$ cat config.mk
export PLATFORM = ihp-sg13g2
export DESIGN_NAME = regfile_wb_scheduler
export DESIGN_NICKNAME = d
export VERILOG_FILES = /design/src/rtl/regfile_pkg.sv /design/src/rtl/rr_arbiter.sv /design/src/rtl/regfile_wb_scheduler.sv
export SDC_FILE = /design/constraint.sdc
export NUM_CORES = 1
export LEC_CHECK = 0
export BUFFER_PORTS_ARGS = -buffer_cell sg13g2_buf_4
export CORE_UTILIZATION = 45
export CTS_BUF_LIST = sg13g2_buf_4 sg13g2_buf_8
export DETAILED_ROUTE_END_ITERATION = 16
export PLACE_DENSITY_LB_ADDON = 0.05
export RECOVER_POWER = 100
export SKIP_LAST_GASP = 1
export SYNTH_ARGS = -nofsm -noshare
export SYNTH_HDL_FRONTEND = slang
export SYNTH_SLANG_ARGS = --single-unit
$ cat constraint.sdc
create_clock -name clk -period 0.9 [get_ports clk]
set_input_delay 0.135 -clock clk [delete_from_list [all_inputs] [get_ports clk]]
set_output_delay 0.135 -clock clk [all_outputs]
set_load 0.02 [all_outputs]
$ cat src/rtl/regfile_pkg.sv
// Shared constants and types for the register bank and its write-port scheduler.
package regfile_pkg;

    localparam int unsigned RF_ADDR_W   = 4;
    localparam int unsigned RF_DATA_W   = 32;
    localparam int unsigned RF_NUM_REGS = 2 ** RF_ADDR_W;

    typedef logic [RF_ADDR_W-1:0] reg_idx_t;

    // Width of a pointer that selects one of n requesters (at least 1 bit).
    function automatic int unsigned ptr_width(input int unsigned n);
        return (n > 1) ? $clog2(n) : 1;
    endfunction

endpackage

$ cat src/rtl/rr_arbiter.sv
// Round-robin arbiter: grants the first requester at or above ptr_i (mod N).
module rr_arbiter
    import regfile_pkg::*;
#(
    parameter int unsigned N = 2
) (
    input  logic [N-1:0]              req_i,
    input  logic [ptr_width(N)-1:0]   ptr_i,
    output logic [N-1:0]              grant_o,
    output logic                      valid_o
);

    localparam int unsigned IW = ptr_width(N);

    logic [IW-1:0] idx;

    // Scan requesters starting at the pointer, wrapping, and grant the first one found.
    always_comb begin
        grant_o = '0;
        valid_o = 1'b0;
        idx     = '0;
        for (int unsigned k = 0; k < N; k++) begin
            idx = IW'((32'(ptr_i) + k) % N);
            if (!valid_o && req_i[idx]) begin
                grant_o[idx] = 1'b1;
                valid_o      = 1'b1;
            end
        end
    end

endmodule

$ cat src/rtl/regfile_wb_scheduler.sv
// Write-port scheduler and pending-write scoreboard for the register bank.
// Requesters share one registered write port via round-robin arbitration;
// the scoreboard flags RAW hazards on the two read selects.
module regfile_wb_scheduler
    import regfile_pkg::*;
#(
    parameter int unsigned N_REQ  = 2,
    parameter int unsigned ADDR_W = RF_ADDR_W,
    parameter int unsigned DATA_W = RF_DATA_W
) (
    input  logic                     clk,
    input  logic                     rst,
    input  logic [N_REQ-1:0]         req_valid,
    output logic [N_REQ-1:0]         req_ready,
    input  logic [N_REQ*ADDR_W-1:0]  req_addr,
    input  logic [N_REQ*DATA_W-1:0]  req_data,
    output logic                     rf_en,
    output logic [ADDR_W-1:0]        rf_addr,
    output logic [DATA_W-1:0]        rf_din,
    input  logic                     rsv_valid,
    input  logic [ADDR_W-1:0]        rsv_addr,
    output logic                     rsv_ready,
    input  logic [ADDR_W-1:0]        src1,
    input  logic [ADDR_W-1:0]        src2,
    output logic                     src1_busy,
    output logic                     src2_busy,
    output logic [(2**ADDR_W)-1:0]   busy_vec
);

    localparam int unsigned NUM_REGS = 2 ** ADDR_W;
    localparam int unsigned PTR_W    = ptr_width(N_REQ);

    logic [PTR_W-1:0]    rr_ptr_q, rr_ptr_d, ptr_next;
    logic                rf_en_q, rf_en_d;
    logic [ADDR_W-1:0]   rf_addr_q, rf_addr_d, sel_addr;
    logic [DATA_W-1:0]   rf_din_q, rf_din_d, sel_data;
    logic [NUM_REGS-1:0] busy_q, busy_d;
    logic [N_REQ-1:0]    grant;
    logic                arb_valid;
    logic                xfer;

    rr_arbiter #(.N(N_REQ)) u_arb (
        .req_i   (req_valid),
        .ptr_i   (rr_ptr_q),
        .grant_o (grant),
        .valid_o (arb_valid)
    );

    // No handshake or reservation may complete while reset is asserted.
    assign req_ready = rst ? '0 : grant;
    assign xfer      = arb_valid & ~rst;
    assign rsv_ready = ~rst & ~busy_q[rsv_addr];
    assign src1_busy = busy_q[src1];
    assign src2_busy = busy_q[src2];
    assign busy_vec  = busy_q;
    assign rf_en     = rf_en_q;
    assign rf_addr   = rf_addr_q;
    assign rf_din    = rf_din_q;

    // Mux the granted requester's slice and compute the pointer that follows it.
    always_comb begin
        sel_addr = '0;
        sel_data = '0;
        ptr_next = rr_ptr_q;
        for (int unsigned i = 0; i < N_REQ; i++) begin
            if (grant[i]) begin
                sel_addr = req_addr[i*ADDR_W +: ADDR_W];
                sel_data = req_data[i*DATA_W +: DATA_W];
                ptr_next = PTR_W'((i + 1) % N_REQ);
            end
        end
    end

    // Next-state for write port, pointer and scoreboard; a same-edge set beats the clear.
    always_comb begin
        rr_ptr_d  = xfer ? ptr_next : rr_ptr_q;
        rf_en_d   = xfer;
        rf_addr_d = xfer ? sel_addr : rf_addr_q;
        rf_din_d  = xfer ? sel_data : rf_din_q;
        busy_d    = busy_q;
        if (rf_en_q) begin
            busy_d[rf_addr_q] = 1'b0;
        end
        if (rsv_valid && rsv_ready) begin
            busy_d[rsv_addr] = 1'b1;
        end
    end

    // State registers; reset drops any registered write and all reservations.
    always_ff @(posedge clk) begin
        if (rst) begin
            rr_ptr_q  <= '0;
            rf_en_q   <= 1'b0;
            rf_addr_q <= '0;
            rf_din_q  <= '0;
            busy_q    <= '0;
        end else begin
            rr_ptr_q  <= rr_ptr_d;
            rf_en_q   <= rf_en_d;
            rf_addr_q <= rf_addr_d;
            rf_din_q  <= rf_din_d;
            busy_q    <= busy_d;
        end
    end

endmodule

Word-level counts from Yosys, hierarchy flattened
Index checks and enable logic that the tools add are counted.
Widths: inputs -> output; s select.
- bitwise gates (word level): 8
- muxes and demuxes: 31
- reduce and logical (&&, ||, !) cells: 9
- magnitude comparators: 10
- $add $sub $neg: 1
- operators by type and width (kind ; count):
    $mux 32 ; 2
    $mux 16 ; 2
    $lt 4x5->1 const B ; 4
    $and 16x16->16 ; 1
    $not 16->16 ; 1
    $or 16x16->16 ; 1
    $mux 1 ; 15
    $bmux 1 s4 ; 3
    $demux 1 s4 ; 2
    $ge 4x1->1 const B ; 2
    $mux 4 ; 2
    $logic_and 1x1->1 ; 6
    $mux 2 ; 3
    $lt 1x2->1 const B ; 2
    $and 1x1->1 ; 2
    $demux 1 s1 ; 2
    $ge 1x1->1 const B ; 2
    $not 1->1 ; 2
    $or 2x2->2 ; 1
    $reduce_and 2->1 ; 1
    $reduce_bool 2->1 ; 1
    $add 1x1->1 const B ; 1
    $logic_not 1->1 ; 1
- output and inout bits: 58
- bits of input ports: 89
- flip-flop bits (word level): 54
- word-level logic and storage cells: 64

Depth between registers and ports, before layout
- word-level depth: 9
- gate-level depth with buffers: 6
- depth with buffers taken out: 4

Hierarchy
A second synthesis with hierarchy kept.
- cell total of the unflattened synthesis: 362
- area total of the unflattened synthesis: 5848.3 µm²
- by module, submodules not included (module ; times used ; area each (µm²) ; cells an instance ; seq. area each (µm²)):
    regfile_wb_scheduler ; 1 ; 5806.5 ; 357 ; 2645.4
    rr_arbiter ; 1 ; 41.7 ; 5 ; 0.0

Worst setup path after synthesis
No wires, ideal clock.
- kind: flip-flop to output port
- start: register busy_q[15] (netlist: busy_vec[15])
- end: output rsv_ready
- cell stages (with the launch flop): 5
- required time: 765 ps
- buffers on the path: 0
- data arrival time: 918 ps
- path slack: -153 ps
- path through: dfrbpq_1 > mux4_1 > nand3b_1 > and3_1 > o21ai_1
- cells in the longest elaborated chain, start to end: 4
- RTL lines (element ; RTL line ; source):
    start: declaration ; regfile_wb_scheduler.sv:37 ; logic [NUM_REGS-1:0] busy_q, busy_d;
    start signal: assignment ; regfile_wb_scheduler.sv:102 ; busy_q <= busy_d;
    $bmux 1 s4 ; regfile_wb_scheduler.sv:52 ; assign rsv_ready = ~rst & ~busy_q[rsv_addr];
    $mux 1 (not written as such) ; regfile_wb_scheduler.sv:52 ;
    $not 1->1 ; regfile_wb_scheduler.sv:52 ;
    $and 1x1->1 ; regfile_wb_scheduler.sv:52 ;
    end: declaration ; regfile_wb_scheduler.sv:22 ; output logic rsv_ready,
Every way passes these cells. The select of a mux whose other input is x is not followed.

Worst setup path after layout
Same ends and word-level chain as after synthesis.

==> reports/metrics.yaml <==
outcome: "finished with violations"
violations: "negative setup slack"
core_area_um2: 11300
rows: 28
cts_buffer_depth: 2
ys_warn_count: 1
io_pins: 147
synthFlopType: "dfrbpq_1"
yosys.area.top_type: "dfrbpq_1"
synth_seq_cells: 54
htree_levels: 3
hold_path_class: "in2reg"
cts_hold_buf: 0
final.setup.worst_slack_ns: -0.310
antennaDiodeCount: 0
fmax_mhz: 826
crit_slowest_cell: "dfrbpq_2"
ant_nets: 0
min_period_over_period: 1.34
power_density_nw_per_um2: 626
layout_common_cells: "117 x buf_4, 82 x buf_1, 65 x o21ai_1"
fin_crit_ns: 1.21
crit_type: "reg2out"
viasPerCell: 5.49
gr-total-overflow: 0
hpwlAfterDp_um: 11900
required_ns: 0.76
drc: 0
nWellTaps: 0
synth_area_um2: 5180
slowest_delay_ns: 0.19
tightest_slew_ns: 0.197
arrival_ns: 1.07
vias: 3111
finClkSkew_ns: 0.00905
drv_fanout: 0
yosysSeqAreaShare: 0.510
seq_area_um2: 2660
rrSetupSlack_ns: -0.11
leakagePower_nw: 244
nNetsFinal: 651
multi_input_area_um2: 2320
die_area_um2: 20300
rr_worst_depth: 8
r2r_start: "rr_ptr_q$_SDFFE_PP0P_"
grt_max_degree: 9
fp.dieH_um: 142
io_buffers: 146
synth_area_leaders: "dfrbpq_1 51%, o21ai_1 11%, mux4_1 10%"
cts.sinks: 54
antenna_found_initial: 0
regToRegEndpoint: "rf_din[26]$_SDFFE_PP0P_"
utilization: 0.763
slew_violations: 0
critPathLaunch: "busy_vec[15]$_SDFF_PP0_"
setup_violations: 41
critPathCapture: "rsv_ready"
wire_per_inst_um: 27.2
syn_to_final_growth_pct: 66.7
drive_above_1_share: 0.312
drt_iter0_markers: 203
clk_latency_ns: 0.23
fin_hold_ws_ns: 0.0808
wirelength_um: 15400
final_hold_viol_count: 0
firstDrtPassIters: 7
grt_usage: 0.0975
rsz0062_at_grt: "yes"
cp-end-kind: "primary output"
initial_utilization: 0.458
critPathLaunchType: "register"
relSlewSlack: 0.921
path_cells: "mux4_1 -> nand3b_1 -> and3_1 -> o21ai_1 -> buf_4"
final_common_cell: "buf_4"
grt_first_pass_wirelength_um: 22000
avgSynthCellArea_um2: 18.1
dpl.cell_count: 534
nFillCells: 505
cts_tree: "built"
cp_max_fo: 2
die_x_um: 142
synth_cell_types: 25
synth_top_area_share: 0.510
grt_pass1_vias: 3212
numCtsBuffers: 9
synthCells: 286
cap_viol_max_count: 0
path_clk_slew_ns: 0.06
cts_root_buf: "buf_4"
ir_worst_vdd_mv: 18.6
place_congestion: 0.533
final-instance-count-excl-fill: 567
## routing by layer
layer / global-route usage / wire length (µm) / vias up
Metal4: 0 / 510 / 6
Metal3: 0.138 / 5980 / 86
Metal2: 0.266 / 8890 / 1404
Metal1: - / - / 1615
Metal5: 0 / 24 / -
## area by class of cell
cell class | count | area share
timing repair buffer | 233 | 0.356
sequential | 54 | 0.308
multi-input combinational | 206 | 0.269
tie | 54 | 0.0453
clock buffer | 9 | 0.0151
clock inverter | 7 | 0.00441
inverter | 4 | 0.00252
## worst min-delay path by stage
stage,depth (start not counted),to,slack (ns),from
finish,3,rf_addr[1]$_SDFFE_PP0P_,0.08,req_addr[5]
global route,3,rf_addr[1]$_SDFFE_PP0P_,0.06,req_addr[5]
CTS,3,rf_addr[0]$_SDFFE_PP0P_,0.07,req_addr[0]
detailed placement,2,rf_din[29]$_SDFFE_PP0P_,0.28,rf_din[29]$_SDFFE_PP0P_
global placement,2,rf_din[11]$_SDFFE_PP0P_,0.27,rf_din[11]$_SDFFE_PP0P_
floorplan,2,rf_addr[0]$_SDFFE_PP0P_,0.25,req_addr[4]
## sequential cells by signal, indices dropped and copies added, names as in the netlist
name,count
rf_din,32
rf_addr,4
rf_en,1
rr_ptr_q,1
busy_vec,16
## logic make-up (layout without fill, tap and decap cells)
family | count (synthesis) | after routing | share of synthesized area
AO/OA/AOI/OAI | 100 | 100 | 0.186
other | 1 | 54 | 0.00140
buffers and inverters | 25 | 253 | 0.0459
multiplexers | 14 | 14 | 0.103
flip-flops | 54 | 54 | 0.510
AND/OR/NAND/NOR | 92 | 92 | 0.153
## cell usage after synthesis (3+ instances only)
cell type and number:
nand4_1 3, nor2b_1 21, a22oi_1 33, nor3_1 3
nor4_1 3, buf_4 3, buf_1 15, inv_1 4
mux4_1 14, nand3_1 4, o21ai_1 65, and2_1 3
nor2_1 3, nand2_1 38, nand2b_1 7, dfrbpq_1 54
## power by group
part	internal [mW]	switching, mW
Sequential	3.39	0.0516
Clock	0.393	0.537
Combinational	0.598	0.443
## through the flow
| stage | instance area, µm² | setup WS [ns] | TNS, ns | power, mW |
|---|---|---|---|---|
| 6_report | 8640 | -0.310 | -2.24 | 5.41 |
| 2_1_floorplan | 5590 | -0.130 | -0.130 | 3.88 |
| 5_1_grt | 8640 | -0.386 | -5.04 | 5.60 |
| 3_5_place_dp | 8200 | -0.186 | -1.24 | 4.42 |
| 3_3_place_gp | 8200 | -0.152 | -0.669 | 4.41 |
| 4_1_cts | 8650 | -0.312 | -2.84 | 5.39 |
## worst max-delay path, delay by kind of cell, from the launching register on
family | cells | cell delay [ns]
AO/OA/AOI/OAI | 1 | 0.11
multiplexers | 1 | 0.19
flip-flops | 1 | 0.19
AND/OR/NAND/NOR | 2 | 0.23
buffers and inverters | 1 | 0.14
## timing repair
item                                    in CTS  in global routing
endpoints found under the setup margin      16                 56
pin swaps                                   11                 31
setup buffers                               23                  7
resized for setup                           22                 45
Note: power is estimated with default switching activity, not from simulation.
